==> config.mk <==
export PLATFORM = asap7
export DESIGN_NAME = imem_loader
export DESIGN_NICKNAME = d
export VERILOG_FILES = /design/src/rtl/imem_loader.sv
export SDC_FILE = /design/constraint.sdc
export NUM_CORES = 1
export LEC_CHECK = 0
export BUFFER_PORTS_ARGS = -buffer_cell BUFx2_ASAP7_75t_R
export CAP_MARGIN = 20
export CORE_MARGIN = 0.5
export CORE_UTILIZATION = 45
export CORNER = TC
export CTS_CLUSTER_DIAMETER = 8
export DETAILED_ROUTE_END_ITERATION = 10
export PLACE_DENSITY = 0.78
export SLEW_MARGIN = 10
export SYNTH_ARGS = -nofsm -noshare
export SYNTH_HDL_FRONTEND = slang
export SYNTH_SLANG_ARGS = --single-unit
==> constraint.sdc <==
# times in ps, capacitances in fF
create_clock -name clk_i -period 330 [get_ports clk_i]
set_input_delay 16.5 -clock clk_i [delete_from_list [all_inputs] [get_ports clk_i]]
set_output_delay 16.5 -clock clk_i [all_outputs]
set_load 2 [all_outputs]
==> src/rtl/imem_loader.sv <==
// Byte-stream program loader: SYNC, length, then little-endian words written to imem; holds the core in reset until done.
// Optional trailing XOR checksum byte when IMEM_LOADER_CHECKSUM_EN is defined.
module imem_loader #(
    parameter int          ADDR_W    = 6,
    parameter logic [7:0]  SYNC_BYTE = 8'hA5
) (
    input  logic              clk_i,
    input  logic              rst_i,
    input  logic [7:0]        byte_i,
    input  logic              byte_valid_i,
    output logic              byte_ready_o,
    output logic [ADDR_W-1:0] wraddr_o,
    output logic [31:0]       wrdata_o,
    output logic              we_o,
    output logic              core_rst_no,
    output logic              busy_o,
    output logic              done_o,
    output logic              err_o
);

    localparam int unsigned DEPTH = 1 << ADDR_W;

`ifdef IMEM_LOADER_CHECKSUM_EN
    typedef enum logic [2:0] {S_IDLE, S_LEN, S_DATA, S_CHK, S_RUN} state_t;
`else
    typedef enum logic [2:0] {S_IDLE, S_LEN, S_DATA, S_RUN} state_t;
`endif

    state_t              state_q, state_d;
    logic [ADDR_W-1:0]   wraddr_q, wraddr_d;
    logic [31:0]         wrdata_q, wrdata_d;
    logic                we_q, we_d;
    logic                core_rst_n_q, core_rst_n_d;
    logic                busy_q, busy_d;
    logic                done_q, done_d;
    logic [1:0]          lane_q, lane_d;
    logic [ADDR_W:0]     words_q, words_d;
    logic [ADDR_W:0]     nwords_q, nwords_d;
    logic [23:0]         asm_q, asm_d;
    logic [ADDR_W:0]     len_words;
    logic                byte_acc;
`ifdef IMEM_LOADER_CHECKSUM_EN
    logic [7:0]          xor_q, xor_d;
    logic                err_q, err_d;
`endif

    // The strobe cycle is the only stall, so the sender holds its byte across it.
    assign byte_acc = byte_valid_i & ~we_q;

    always_comb begin
        if (byte_i == 8'd0 || 32'(byte_i) > DEPTH) begin
            len_words = (ADDR_W+1)'(DEPTH);
        end else begin
            len_words = (ADDR_W+1)'(byte_i);
        end
    end

    always_comb begin
        state_d      = state_q;
        wraddr_d     = wraddr_q;
        wrdata_d     = wrdata_q;
        we_d         = 1'b0;
        core_rst_n_d = core_rst_n_q;
        busy_d       = busy_q;
        done_d       = done_q;
        lane_d       = lane_q;
        words_d      = words_q;
        nwords_d     = nwords_q;
        asm_d        = asm_q;
`ifdef IMEM_LOADER_CHECKSUM_EN
        xor_d        = xor_q;
        err_d        = err_q;
`endif
        if (we_q) begin
            words_d = words_q + 1'b1;
            if (words_d == nwords_q) begin
`ifdef IMEM_LOADER_CHECKSUM_EN
                state_d      = S_CHK;
`else
                state_d      = S_RUN;
                core_rst_n_d = 1'b1;
                done_d       = 1'b1;
                busy_d       = 1'b0;
`endif
            end else begin
                wraddr_d = wraddr_q + 1'b1;
            end
        end else if (byte_acc) begin
            case (state_q)
                S_IDLE, S_RUN: begin
                    if (byte_i == SYNC_BYTE) begin
                        state_d      = S_LEN;
                        busy_d       = 1'b1;
                        done_d       = 1'b0;
                        core_rst_n_d = 1'b0;
`ifdef IMEM_LOADER_CHECKSUM_EN
                        err_d        = 1'b0;
`endif
                    end
                end
                S_LEN: begin
                    nwords_d = len_words;
                    wraddr_d = '0;
                    lane_d   = '0;
                    words_d  = '0;
`ifdef IMEM_LOADER_CHECKSUM_EN
                    xor_d    = 8'h00;
`endif
                    state_d  = S_DATA;
                end
                S_DATA: begin
`ifdef IMEM_LOADER_CHECKSUM_EN
                    xor_d  = xor_q ^ byte_i;
`endif
                    lane_d = lane_q + 1'b1;
                    if (lane_q == 2'd3) begin
                        wrdata_d = {byte_i, asm_q};
                        we_d     = 1'b1;
                    end else begin
                        asm_d = {byte_i, asm_q[23:8]};
                    end
                end
`ifdef IMEM_LOADER_CHECKSUM_EN
                S_CHK: begin
                    busy_d = 1'b0;
                    if (byte_i == xor_q) begin
                        state_d      = S_RUN;
                        core_rst_n_d = 1'b1;
                        done_d       = 1'b1;
                        err_d        = 1'b0;
                    end else begin
                        state_d = S_IDLE;
                        done_d  = 1'b0;
                        err_d   = 1'b1;
                    end
                end
`endif
                default: ;
            endcase
        end
    end

    always_ff @(posedge clk_i or posedge rst_i) begin
        if (rst_i) begin
            state_q      <= S_IDLE;
            wraddr_q     <= '0;
            wrdata_q     <= '0;
            we_q         <= 1'b0;
            core_rst_n_q <= 1'b0;
            busy_q       <= 1'b0;
            done_q       <= 1'b0;
            lane_q       <= '0;
            words_q      <= '0;
            nwords_q     <= '0;
            asm_q        <= '0;
`ifdef IMEM_LOADER_CHECKSUM_EN
            xor_q        <= 8'h00;
            err_q        <= 1'b0;
`endif
        end else begin
            state_q      <= state_d;
            wraddr_q     <= wraddr_d;
            wrdata_q     <= wrdata_d;
            we_q         <= we_d;
            core_rst_n_q <= core_rst_n_d;
            busy_q       <= busy_d;
            done_q       <= done_d;
            lane_q       <= lane_d;
            words_q      <= words_d;
            nwords_q     <= nwords_d;
            asm_q        <= asm_d;
`ifdef IMEM_LOADER_CHECKSUM_EN
            xor_q        <= xor_d;
            err_q        <= err_d;
`endif
        end
    end

    assign byte_ready_o = ~we_q;
    assign wraddr_o     = wraddr_q;
    assign wrdata_o     = wrdata_q;
    assign we_o         = we_q;
    assign core_rst_no  = core_rst_n_q;
    assign busy_o       = busy_q;
    assign done_o       = done_q;
`ifdef IMEM_LOADER_CHECKSUM_EN
    assign err_o        = err_q;
`else
    assign err_o        = 1'b0;
`endif

endmodule

* Yosys cells after proc, flatten, opt, wreduce, memory -nomap -nowiden *
Cells that the tools add are included.

storage, ports and cells
  output and inout bits = 44
  memories kept = 0
  bits in read-only memories = 0
  latch bits = 0
  input bits = 11
  memory bits (writable) = 0
  word-level logic and storage cells = 72
  register bits = 84

operators by class
  $mul = 0
  order comparisons = 1
  bitwise operators = 3
  div/mod/pow operators = 0
  reductions and logical operators = 18
  shift operators = 0
  mux-type cells = 28
  add/sub/neg operators = 3
  equality and inequality tests = 9

operator list
  kind                 number
  $mux 7               4
  $mux 6               4
  $reduce_and 4->1     4
  $mux 1               14
  $mux 3               4
  $reduce_bool 2->1    5
  $reduce_and 3->1     3
  $eq 8x8->1 const B   1
  $gt 8x7->1 const B   1
  $logic_not 8->1      1
  $add 7x1->7 const B  1
  $eq 7x7->1           1
  $add 6x1->6 const B  1
  $eq 3x2->1 const B   2
  $pmux 3 s2           1
  $pmux 2 s2           1
  $eq 3x1->1 const B   1
  $logic_not 3->1      1
  $ne 3x3->1 const B   1
  $reduce_bool 3->1    1
  $add 2x1->2 const B  1
  $eq 2x2->1 const B   1
  $ne 2x1->1 const B   1
  $ne 2x2->1 const B   1
  other kinds (5)      6

* Depth between registers and ports, before layout *
Gate-level depths: netlist of the first run.

  depth in word-level cells = 5
  depth in mapped cells = 8
  mapped depth without buffers = 6

* Least setup slack after synthesis of the first run *
Ideal clock, no wire load.

  kind = reg2reg
  from = register we_q (netlist: we_o)
  to = register wrdata_q[0] (netlist: wrdata_o[0])
  arrival time = 308.1 ps
  buffers on the path = 4
  clock period less this slack = 326.9 ps
  data required time = 311.2 ps
  library setup time = 18.8 ps
  slack = 3.1 ps
  cell stages (with the launch flop) = 9
  cells stage by stage = DFFASRHQNx1 -> BUFx2 -> NAND2x1 -> OR5x1 -> BUFx2 -> INVx1 -> BUFx3 -> BUFx2 -> OA21x2

between the ends
  longest elaborated chain between the ends = 3

RTL lines
  item                            line  text
  start: declaration              32    logic we_q, we_d;
  start signal: assignment        164   we_q <= we_d;
  $not 1->1 (no line) (*)         --
  $and 1x1->1                     48    assign byte_acc = byte_valid_i & ~we_q;
  $reduce_and 4->1 (no line) (*)  --
  end signal: assignment          163   wrdata_q <= wrdata_d;
  end: declaration                31    logic [31:0] wrdata_q, wrdata_d;

Every way passes the cells marked *; elsewhere a longest branch is shown, timed or not.
A chain may end at the register's enable or synchronous reset.

* Final worst setup path of the first run *
  from = register words_q[1]
  to = register state_q[0]

between the ends
  longest elaborated chain between the ends = 4

RTL lines
  item                        line  text
  start: declaration          37    logic [ADDR_W:0] words_q, words_d;
  start signal: assignment    169   words_q <= words_d;
  $add 7x1->7                 75    words_d = words_q + 1'b1;
  $eq 7x7->1                  76    if (words_d == nwords_q) begin
  $ne 2x1->1 (no line)        --
  $reduce_and 4->1 (no line)  --
  end signal: assignment      161   state_q <= state_d;
  end: declaration            29    state_t state_q, state_d;

Every way passes these cells.

==> results of run 1 <==
## routing by layer
layer / vias to the layer above / part of all wire [%] / global-route usage (%)
M1: 1486 / - / -
M2: 2232 / 36 / 19.33
M3: 251 / 51 / 18.26
M4: 58 / 8.5 / 2.028
M5: 0 / 4.5 / 3.974
M6: 0 / 0 / 0
M7: - / 0 / 0
## stage by stage
stage / setup TNS, ps / area [µm²] / std cells
after floorplan: 0 / 62.55 / 472
after global placement: 0 / 68.37 / 599
after detailed placement: 0 / 68.37 / 599
after CTS: 0 / 71.54 / 633
after global routing: -2.494 / 71.63 / 634
final: 0 / 71.63 / 634
## repair_timing
| action | 4_1_cts | 5_1_grt |
|---|---|---|
| setup buffers | 0 | 1 |
| endpoints found under the hold margin | 107 | 0 |
| resized for setup | 0 | 0 |
| hold buffers | 18 | 0 |
| endpoints found under the setup margin | 0 | 4 |
## placed cells by master (no fill, tap or decap), types with 3 or more instances in the layout
cell         synthesis  final
AND2x2              18     18
AND3x1               6      6
AO21x1               9      9
AO22x1               9      9
AO32x1               8      8
AOI21x1             16     16
BUFx2               20     71
BUFx3                2     13
BUFx4                0      9
DFFASRHQNx1         83     83
INVx1               63     61
INVx2                2      4
INVx4                0      3
NAND2x1             42     42
NOR2x1               5      5
OA211x2              3      3
OA21x2              47     47
OAI21x1              3      3
OR2x2               10     10
OR3x1                8      8
OR4x1                5      5
OR5x1                3      3
TIEHIx1              1     83
XNOR2x2              6      6
XOR2x2               7      7
## power by group through the flow
stage	Sequential [mW]	Clock, mW	Combinational, mW
after global routing	0.519	0.194	0.504
after floorplan	0.509	0	0.383
after global placement	0.521	0	0.467
final	0.514	0.182	0.482
after detailed placement	0.523	0	0.474
after CTS	0.514	0.184	0.480
## sequential cells by signal, indices dropped and copies added (netlist names)
signal	flops
nwords_q	7
busy_o	1
we_o	1
state_q	2
wrdata_o	32
wraddr_o	6
asm_q	24
words_q	7
done_o	1
lane_q	2
## worst max-delay path by stage
| stage | slack, ps | endpoint | depth (start not counted) | startpoint |
|---|---|---|---|---|
| 2_1_floorplan | 3 | wrdata_o[0]$_DFFE_PP0P_ | 8 | we_o$_DFF_PP0_ |
| 3_3_place_gp | 19 | wraddr_o[0]$_DFFE_PP0P_ | 7 | words_q[0]$_DFFE_PP0P_ |
| 3_5_place_dp | 10 | wraddr_o[0]$_DFFE_PP0P_ | 7 | words_q[0]$_DFFE_PP0P_ |
| 4_1_cts | 7 | wraddr_o[0]$_DFFE_PP0P_ | 7 | words_q[0]$_DFFE_PP0P_ |
| 5_1_grt | -1 | state_q[1]$_DFFE_PP0P_ | 7 | words_q[0]$_DFFE_PP0P_ |
| 6_report | 8 | state_q[0]$_DFFE_PP0P_ | 7 | words_q[1]$_DFFE_PP0P_ |
## critical path, stage by stage, from the launching register on
cell and delay (ps):
DFFASRHQNx1 66, BUFx3 29, OR4x2 49, XNOR2x2 29, OR3x1 30, AO211x2 40, NOR2x1 29, OA21x2 29
## cell usage after synthesis
cell type,count,area share (%)
NOR2x1,5,0.74
AOI211x1,1,0.30
OR5x1,3,0.59
OR3x1,8,1.2
XNOR2x2,6,1.6
OR4x2,1,0.20
AO32x1,8,1.6
AO211x2,1,0.40
NAND3x1,1,0.27
INVx2,2,0.20
TIEHIx1,1,0.074
AND5x1,1,0.20
OA211x2,3,0.59
AND3x1,6,0.89
DFFASRHQNx1,83,53
XOR2x2,7,1.9
AND2x2,18,2.7
AO21x1,9,1.3
OA21x2,47,8.1
NAND2x1,42,6.2
OAI21x1,3,0.59
BUFx3,2,0.30
OR2x2,10,1.5
BUFx2,20,2.5
TIELOx1,1,0.074
OAI22x1,1,0.25
BUFx6f,2,0.49
OR4x1,5,0.87
AO221x2,1,0.27
AO22x1,9,2.0
AOI21x1,16,3.2
AND4x1,2,0.35
INVx1,63,4.7
NOR3x1,1,0.27
AOI22x1,1,0.25
## cells by family after synthesis
family | count (synthesis) | share of synthesized area, %
XOR/XNOR | 13 | 3.536
AO/OA/AOI/OAI | 100 | 18.87
other | 2 | 0.1484
buffers and inverters | 89 | 8.136
AND/OR/NAND/NOR | 103 | 15.95
flip-flops | 83 | 53.36
## area by class of cell
class	instances	share of cell area (%)
Sequential cell	83	43.92
Multi-Input combinational cell	216	31.57
Timing Repair Buffer	86	9.302
Tie cell	84	5.129
Inverter	65	4.050
Tap cell	84	3.420
Clock inverter	7	1.323
Clock buffer	9	1.282
==> out/results.txt, run 1 <==
The first global-routing pass estimated 1.720 mm of wire. The number of clock sinks seen by CTS is 83, and the number of buffers on the longest clock path is 2. The worst setup path is captured at a register. The required time at the worst-slack endpoint is 379 ps. For the via count of the first global-routing pass, the log shows 3760.

For this block, wires on M2 add up to 378 µm. The logs give 43.6% for the portion of total power attributed to sequential cells and 47.57% for the worst slew margin relative to its limit. The overall power after layout was 1.178 mW.

A synthesized cell averages 0.1512 µm². The number of optimization iterations in the first detailed-route pass is 2. Proportion of layout cells with a drive suffix above 1: 36.36%.

For this design the total switching power over the nets is 0.4372 mW. The number of cells on the worst reg-to-reg path is 7. The internal portion of the total power is 0.7404 mW. The logs give 3109 MHz for the timing-limited maximum frequency and 556 for the number of nets in the finished design. The worst voltage drop across the vdd grid is 0.004020 V, and the via density per instance is 6.352. TritonCTS built the clock tree. The clock reaches the later pin of the worst-skew pair after 66 ps.

The area growth from synthesis to layout is 21.49%. In the routed design, unresolved DRC markers number 0. The worst register-to-register path begins at words_q[1]$_DFFE_PP0P_. For the count of pins over their slew limit, the log shows 0.

The number of H-tree branching levels was 3. The wire length on M4 is 90 µm. Clock-pin slew was measured on the worst setup and hold paths at 29 ps. In this run the critical register-to-register path is captured at state_q[0]$_DFFE_PP0P_.

The worst setup path is launched from a register. Once the floorplan was initialized, standard cells occupied 45.63% of the core. At the end of routability-driven placement, the weighted congestion stood at 0.5508. The row count is 42. Entering global routing, the biggest net connects 84 pins. After synthesis the cells add up to 58.96 µm². In this run the clock root is driven by a BUFx4.

The run gives 9 as the number of CTS-inserted buffers. The total overflow left after global routing is 0. For this run, the total global-route usage over all layers was measured as 8.867%. The transition time at the pin with the least slew margin is 167.8 ps. Of all nets on the critical path, the largest fanout is 11. The logs give 22.61 µm² for the multi-input gate area in the final layout and 15.5% for the clock power share. At the placement stage, the worst setup path has a slack of 10.01 ps. The die is 12.45 µm wide.

The share of the clock period used by the worst path works out to 97.45%. The signal arrival time at the worst endpoint came out at 370 ps. Pin placement for this block handled 55 I/O pins. Per report_power, the combinational group accounts for 40.9% of the total. Total wirelength of the detailed-routed design: 1.062 mm. The die is 12.45 µm tall. After detailed routing, the average wire length per cell comes to 1.675 µm. Across the routed clock network, the largest skew measured is 4.709 ps.

Summed over all cells, the static leakage comes to 49.99 nW. The tool flagged a number of max-cap violations equal to 0. The count of buffers added on input and output ports is 53. The floorplan step defined a die boundary enclosing 154.9 µm². For flop-to-flop paths, the worst setup slack is 8 ps. The run finished with clean final reports. Setup slack on the critical path of the routed design comes to 8.401 ps.

The filler cells instantiated in the layout total 661. The run gives 93 as the initial detailed-routing violation count. The number of synthesis warnings came out at 1. The post-synthesis cell type count is 35, and the total half-perimeter wirelength after legalization and detailed placement is 723.4 µm. The tools report the antenna violation net count after detailed routing as 0. For this run, the share of the core covered by cells in the final layout is 55.44%. The sequential-to-total area share from yosys stat was 53.36%; the floorplan core area was 129.2 µm².

The total number of vias was 4027; the hold violation total from the final report was 0. The minimum clock period was 321.6 ps. Net switching is 37.12% of the power. The worst setup path is of the register to register kind. The number of antenna diodes in the final layout is 0.

Setup repair after global routing could not meet its margin everywhere. The worst hold path belongs to the class input port to asynchronous set/reset pin. The run gives 390 as the post-synthesis cell count. Detailed routing placed a total of 544 µm of wire on M3. The count of final setup violators was 0.

In the final layout, flip-flops and latches occupy 31.46 µm². The synthesis-stage register bit count works out to 83. In this run the power density over the cells is 16440 nW/µm². The tightest hold path in the finished design has a slack of 2.320 ps.
(Power assumes the default switching activity.)
==> inputs of run 2 (changes only) <==
--- a/config.mk
+++ b/config.mk
@@ -12,7 +12,8 @@
 export CORNER = TC
 export CTS_CLUSTER_DIAMETER = 8
 export DETAILED_ROUTE_END_ITERATION = 10
-export PLACE_DENSITY = 0.78
+export PLACE_DENSITY = 0.76
+export REMOVE_ABC_BUFFERS = 1
 export SLEW_MARGIN = 10
 export SYNTH_ARGS = -nofsm -noshare
 export SYNTH_HDL_FRONTEND = slang
==> constraint.sdc (replaced) <==
# times in ps, capacitances in fF
create_clock -name clk_i -period 410 [get_ports clk_i]
set_input_delay 20.5 -clock clk_i [delete_from_list [all_inputs] [get_ports clk_i]]
set_output_delay 20.5 -clock clk_i [all_outputs]
set_load 2 [all_outputs]
==> run 2 against run 1 <==
Against the previous run: first-iteration DRC count decreased by 4.3%; clock skew fell by 0.39 ps; sequential share of layout area increased by 0.23 points; final cell count decreased by 1.1%; highest routed layer unchanged.
==> out/results.txt, run 2 (same netlist as run 1, synthesis figures left out) <==
The detailed router finished its first iteration with 89 violations. The floorplan step set the die height to 12.45 µm. The number of cells on the critical path came out at 6.

Summing over every cut layer, the via total after detailed routing is 3927. The congestion estimate from routability-driven global placement came to 0.5177. The tools report the start of the worst register-to-register path as words_q[1]$_DFFE_PP0P_. TritonCTS built the clock tree.

The timing-limited maximum frequency is 2823 MHz, and the post-route standard cell area excluding fillers is 71.25 µm². The maximum single-stage delay on the critical path was 83 ps; the via density per instance was 6.263. The library cells used most frequently in the layout, excluding fill and tap cells, are DFFASRHQNx1 (83), TIEHIx1 (83), BUFx2 (77), INVx1 (61), OA21x2 (47).

The pre-antenna-repair detailed-routing pass consisted of 3 iterations. After detailed routing, the average wire length per cell comes to 1.660 µm. In this run the worst path has a maximum fanout of 11. The run gives 1.713 mm as the first-pass GRT wire length. The number of clock buffers added by TritonCTS is 9. For the number of clock sinks seen by CTS, the log shows 83. The tools report the worst voltage drop across the vdd grid as 0.003383 V.

For the area of the die, the log shows 154.9 µm². The finished layout holds 627 standard cells, fillers aside. In this run the power density over the cells is 13340 nW/µm².

STA puts the critical path data required time at 455 ps. The worst register-to-register path has a depth of 6. The tool flagged a number of max-cap violations equal to 0. The tree is rooted in a BUFx4. Relative to the synthesized area, the layout overhead comes to 20.84%. The count of input and output buffers was 53; the instance area at placement was 67.97 µm². The path class of the tightest hold or removal check is input port to asynchronous set/reset pin.

After layout, the design draws a total of 0.9502 mW. For the largest clock skew in the final design, the log shows 4.318 ps. Hold violation total from the final report: 0. The clock passes through at most 2 buffers.

The wire-length estimate of the detail-placed layout is 712.8 µm. The run gives 129.2 µm² as the floorplan core area. The initial utilization of the core area, before any placement, comes to 45.63%.

The H-tree was split into 3 levels. After filler insertion, the fill cell instance count of the layout stands at 653. Entering global routing, the biggest net connects 37 pins. The clock transition time at the flip-flop clock pins of the worst setup and hold paths is 25 ps, and the post-route setup TNS is 0 ps. The total grt overflow is 0. The register with the most flip-flops in the layout has 32 of them.

For this run, the total global-route usage over all layers was measured as 8.800%. The worst hold slack across all endpoints was 13.12 ps; the row count was 42. The antenna violation net count after detailed routing came out at 0. The tools report the endpoint of the most critical register-to-register path as wraddr_o[0]$_DFFE_PP0P_.

Together, buffers and inverters on the worst path number 0. The slack of the worst reg-to-reg path was 56 ps; the placed cell count was 591. The tools report the type of element launching the critical path as a register. Measured against its own limit, the worst slew margin works out to 60.43%. The worst setup path is of the register to register kind.

In the final design database the tool counted 549 nets. The antenna diode count is 0, and the count of final setup violators is 0. For this block, the routed nets add up to 1.041 mm of wire.

STA classifies the critical path endpoint as a register. The count of pins over their slew limit is 0. The run finished with clean final reports. Following the worst setup path forward leads to its endpoint at wraddr_o[0]$_DFFE_PP0P_.

The source of the critical timing path is words_q[1]$_DFFE_PP0P_. The tools report the static power due to leakage as 49.17 nW. Setup repair after global routing left no endpoint under its margin. For this design the top-level I/O count stands at 55. The clock reaches the later pin of the worst-skew pair after 64 ps.

The signal on the critical path passes through OR5x1 -> OA211x2 -> OR3x1 -> AO211x2 -> XNOR2x2 -> AO22x1. The via count of the first global-routing pass was 3686; the minimum clock period was 354.3 ps. Of the available clock period, the critical path in the final layout requires 86.41%. On the critical path the largest part of the delay comes from simple AND/OR/NAND/NOR gates.

The post-route netlist has 35.54% of its cells at a drive strength greater than 1. The width of the die came out at 12.45 µm. The largest individual stage delay along the critical path comes from the cell DFFASRHQNx1. For the DRC violation count after routing, the log shows 0.

The signal arrival time at the worst endpoint is 399 ps. At the pin with the least slew margin, the transition time is 126.6 ps.
[run 2: cell types whose count changed in the layout (fill, tap and decap cells not counted)]
cell	before	now
BUFx10	1	3
INVx8	1	0
BUFx6f	1	0
INVx2	4	3
BUFx16f	0	2
BUFx2	71	77
BUFx3	13	4
INVx4	3	0
INVx6	1	0
CKINVDCx6p67	1	0
[run 2: timing repair]
action | CTS | global route
gates resized for setup | 0 | 0
endpoints found under the setup margin | 0 | 0
hold endpoints to repair | 56 | 5
hold buffers | 15 | 5
setup buffers | 0 | 0
[run 2: area by class of cell]
cell class                      instances  area, µm²  share of cell area (%)
Sequential cell                        83      31.46                   44.16
Inverter                               65      2.916                   4.092
Multi-Input combinational cell        216      22.61                   31.74
Tap cell                               84      2.449                   3.438
Timing Repair Buffer                   79      6.313                   8.860
Tie cell                               84      3.674                   5.157
Clock buffer                           16      1.823                   2.558
[run 2: report_power, final]
part | leakage (nW) | switching [mW] | internal, mW | total, mW
clock | 2.27 | 0.0774 | 0.0795 | 0.157
sequential | 14.9 | 0.0670 | 0.351 | 0.418
combinational | 32.0 | 0.186 | 0.190 | 0.376
[run 2: worst reg2reg max path, stage delays in order, from the launching register on]
cell	delay [ps]
DFFASRHQNx1	83
OR5x1	78
OA211x2	47
OR3x1	31
AO211x2	40
XNOR2x2	37
AO22x1	21
[run 2: worst min path at each step]
stage,start,cells past startpoint,end
2_1_floorplan,byte_i[0],1,nwords_q[0]$_DFFE_PP0P_
3_5_place_dp,byte_i[1],2,nwords_q[1]$_DFFE_PP0P_
3_3_place_gp,byte_i[1],2,nwords_q[1]$_DFFE_PP0P_
5_1_grt,byte_i[3],4,wrdata_o[27]$_DFFE_PP0P_
4_1_cts,byte_i[7],3,asm_q[23]$_DFFE_PP0P_
6_report,rst_i,4,wrdata_o[17]$_DFFE_PP0P_
[run 2: through the flow]
stage | utilization, % | worst slack [ps]
4_1_cts | 54.86 | 58.66
6_report | 55.15 | 55.72
2_1_floorplan | - | -57.36
3_3_place_gp | 52.11 | 68.71
5_1_grt | 55.15 | 48.49
3_5_place_dp | 52.61 | 60.00
[run 2: per-layer routing]
metal  wire length [µm]  global-route usage [%]  vias to the layer above
M1                    -                       -                     1472
M2                  398                   21.52                     2186
M3                  525                   17.00                      227
M4                   83                   1.765                       42
M5                   34                   3.201                        0
M6                    0                       0                        0
M7                    0                       0                        -
==> inputs of run 3 (changes only) <==
--- a/config.mk
+++ b/config.mk
@@ -8,11 +8,11 @@
 export BUFFER_PORTS_ARGS = -buffer_cell BUFx2_ASAP7_75t_R
 export CAP_MARGIN = 20
 export CORE_MARGIN = 0.5
-export CORE_UTILIZATION = 45
+export CORE_UTILIZATION = 40
 export CORNER = TC
 export CTS_CLUSTER_DIAMETER = 8
 export DETAILED_ROUTE_END_ITERATION = 10
-export PLACE_DENSITY = 0.76
+export PLACE_DENSITY = 0.7
 export REMOVE_ABC_BUFFERS = 1
 export SLEW_MARGIN = 10
 export SYNTH_ARGS = -nofsm -noshare
==> constraint.sdc (replaced) <==
# times in ps, capacitances in fF
create_clock -name clk_i -period 450 [get_ports clk_i]
set_input_delay 22.5 -clock clk_i [delete_from_list [all_inputs] [get_ports clk_i]]
set_output_delay 22.5 -clock clk_i [all_outputs]
set_load 2 [all_outputs]
==> run 3 against run 2 <==
Against the previous run: largest cell class unchanged; routed wire length shrank 1.8%; count of clock-buffer cells in the layout down 6; final cell count rose by 0.48%; global-route usage decreased by 1.2 points; clock power is 17% lower; critical path type unchanged; setup slack improved by 37 ps; cell area decreased by 0.59%; sequential cell count unchanged; combinational power decreased by 9.8%.
==> out/results.txt, run 3 (same netlist as run 1, synthesis figures left out) <==
Global routing used 14.31% of the available M3 tracks. The first global-routing pass estimated 1.698 mm of wire. The total area inside the core boundary comes to 143.7 µm².

Counting tap cells, the placed design contains a total of 594 instances. The row count was 44; the overall die height was 13.14 µm. During I/O placement, the number of pins put on the boundary was 55.

Setup violations remaining at the end of the flow were counted as 0. From synthesis to final layout, the design area changed by 20.13%. The die is 13.14 µm wide.

Category of the most critical setup path: register to register. The via density per instance came out at 6.183. After clock tree synthesis, the setup repair step added 0 buffers. The clock drives 83 sinks. Setup repair after global routing left no endpoint under its margin. The tools report the largest clock skew in the final design as 4.900 ps. The final layout contains routed wiring with a total length of 1.022 mm. Counting cells, the worst reg-to-reg path comes to 6.

Max-cap violations in this run came to 0. The logs give 0 for the antenna diode count and 2803 MHz for the timing-limited maximum frequency. The hold violation total from the final report was 0. The share of the clock period used by the worst path is 79.29%, and the proportion of layout cells with a drive suffix above 1 is 35.42%. The instance area at placement was 67.58 µm². The worst hold-check path type was input port to register.

The die covers 172.7 µm². Along the worst hold path, the cell count comes to 4. The tools report the count of pins over their slew limit as 0. The tools report the origin of the worst min-delay path as byte_i[6]. Dividing the detail-routed wire length by the instance count gives 1.622 µm. The finished layout holds 630 standard cells, fillers aside. Of the total power, the share spent switching nets is 36.66%. Final hold analysis gives a worst-case slack of 5.600 ps. The signal arrival time at the worst endpoint was 405 ps. The transition time at the pin with the least slew margin works out to 124.9 ps. Endpoint of the most critical register-to-register path: state_q[0]$_DFFE_PP0P_. In this run the power spent charging and discharging nets is 0.3109 mW. The tree is rooted in a BUFx4. After global routing the overflow that remains totals 0. The layer with the highest usage was M2. For the required time at the worst-slack endpoint, the log shows 499 ps.

Of all nets on the critical path, the largest fanout is 11. In this run, CTS created clock tree buffers numbering 9. Initial cell density of the core: 41.03%.

After clock tree synthesis, the clock-pin slew on the worst setup and hold paths is 28 ps. The initial detailed-routing violation count is 71. Across all register-to-register paths, the minimum setup slack is 93 ps. The tools report the terminating pin of the worst hold path as nwords_q[6]$_DFFE_PP0P_. TritonCTS built the clock tree. Leaving out fill and tap cells, the most frequent cells in the layout are DFFASRHQNx1 (83), TIEHIx1 (83), BUFx2 (74), INVx1 (61), OA21x2 (47).

The logs give 0.5371 mW for the internal power consumption and 17.94% for the M2 usage in global routing. In the final design database the tool counted 548 nets. The number of hold buffers added after CTS was 19. Per report_power, the sequential group accounts for 44.8% of the total. The clock period could shrink to 356.8 ps. Global routing used 7.618% of the available tracks.

Static power due to leakage: 47.93 nW. STA classifies the critical path startpoint as a register. Headroom to the max-slew limit came out at 60.95%. For the pin count of the biggest net entering global routing, the log shows 70. For the worst-skew pair, the clock arrives at the later sink with an insertion delay of 66 ps.

Post-route core utilization: 49.29%. The worst-case IR drop observed on VDD is 0.002322 V. The tools report the clock power share as 15.3%. For the number of buffers on the longest clock path, the log shows 2. The global routing M4 resource utilization is 1.935%, and the DRC violation count after routing is 0. The worst setup path is captured at a register.

The flow ran to the end, and the final reports show no timing, DRC or antenna violations. Routability-driven placement finished with a final weighted congestion of 0.5484. The detail route stage leaves a number of antenna-violating nets equal to 0. The startpoint identified for the worst register-to-register timing path is words_q[3]$_DFFE_PP0P_. The post-route standard cell area excluding fillers is 70.83 µm².

Via count of the first global-routing pass: 3649. The H-tree was split into 3 levels. The number of flip-flops in the largest register was 32.

The first detailed-routing pass took 4 iterations. After clock tree synthesis, the repair step resized 0 gates. The HPWL after detailed placement is 691.3 µm. The combinational cell fraction of total power was 39.9%; the total number of vias was 3895.

In this run the power density over the cells is 11970 nW/µm². The count of input and output buffers was 53.
run 3: cell types whose count changed in the layout (fill, tap and decap cells not counted), sizes merged:
cell	previous run	this run
BUF	95	88
CKINVDC	0	1
INV	65	70
run 3: worst max path at each step:
stage	start	end	slack, ps	depth (start not counted)
6_report	words_q[3]$_DFFE_PP0P_	state_q[0]$_DFFE_PP0P_	93	6
5_1_grt	words_q[3]$_DFFE_PP0P_	state_q[0]$_DFFE_PP0P_	84	6
4_1_cts	words_q[3]$_DFFE_PP0P_	state_q[0]$_DFFE_PP0P_	97	6
3_5_place_dp	words_q[1]$_DFFE_PP0P_	wraddr_o[0]$_DFFE_PP0P_	100	6
3_3_place_gp	words_q[1]$_DFFE_PP0P_	wraddr_o[0]$_DFFE_PP0P_	108	6
2_1_floorplan	we_o$_DFF_PP0_	wrdata_o[0]$_DFFE_PP0P_	-17	4
run 3: metal layers:
metal / vias up / wire, µm
M1: 1470 / -
M5: 0 / 36
M6: 0 / 0
M7: - / 0
M3: 184 / 499
M2: 2205 / 421
M4: 36 / 64
run 3: worst max-delay path, stage by stage, from the launching register on:
cell	delay, ps
DFFASRHQNx1	81
OR5x1	79
OA211x2	46
OR3x1	31
AO211x2	40
NOR2x1	29
OA21x2	29
run 3: stage by stage:
step | power [mW] | setup TNS (ps) | worst slack, ps
CTS | 0.8537 | 0 | 97.22
global placement | 0.7194 | 0 | 107.9
floorplan | 0.6425 | -555.6 | -17.36
global route | 0.8817 | 0 | 83.76
finish | 0.8480 | 0 | 93.18
detailed placement | 0.7234 | 0 | 100.1
run 3: area by class of cell:
cell class | instances | area, µm²
Fill cell | 738 | 72.87
Sequential cell | 83 | 31.46
Multi-Input combinational cell | 216 | 22.61
Timing Repair Buffer | 78 | 5.817
Tie cell | 84 | 3.674
Inverter | 65 | 2.901
Tap cell | 88 | 2.566
Clock buffer | 10 | 0.9914
Clock inverter | 6 | 0.8019
run 3: power by group through the flow:
stage	sequential, mW	clock [mW]	combinational, mW
floorplan	0.381	0	0.262
global placement	0.386	0	0.333
detailed placement	0.387	0	0.336
CTS	0.380	0.133	0.341
global route	0.385	0.140	0.357
finish	0.380	0.130	0.339
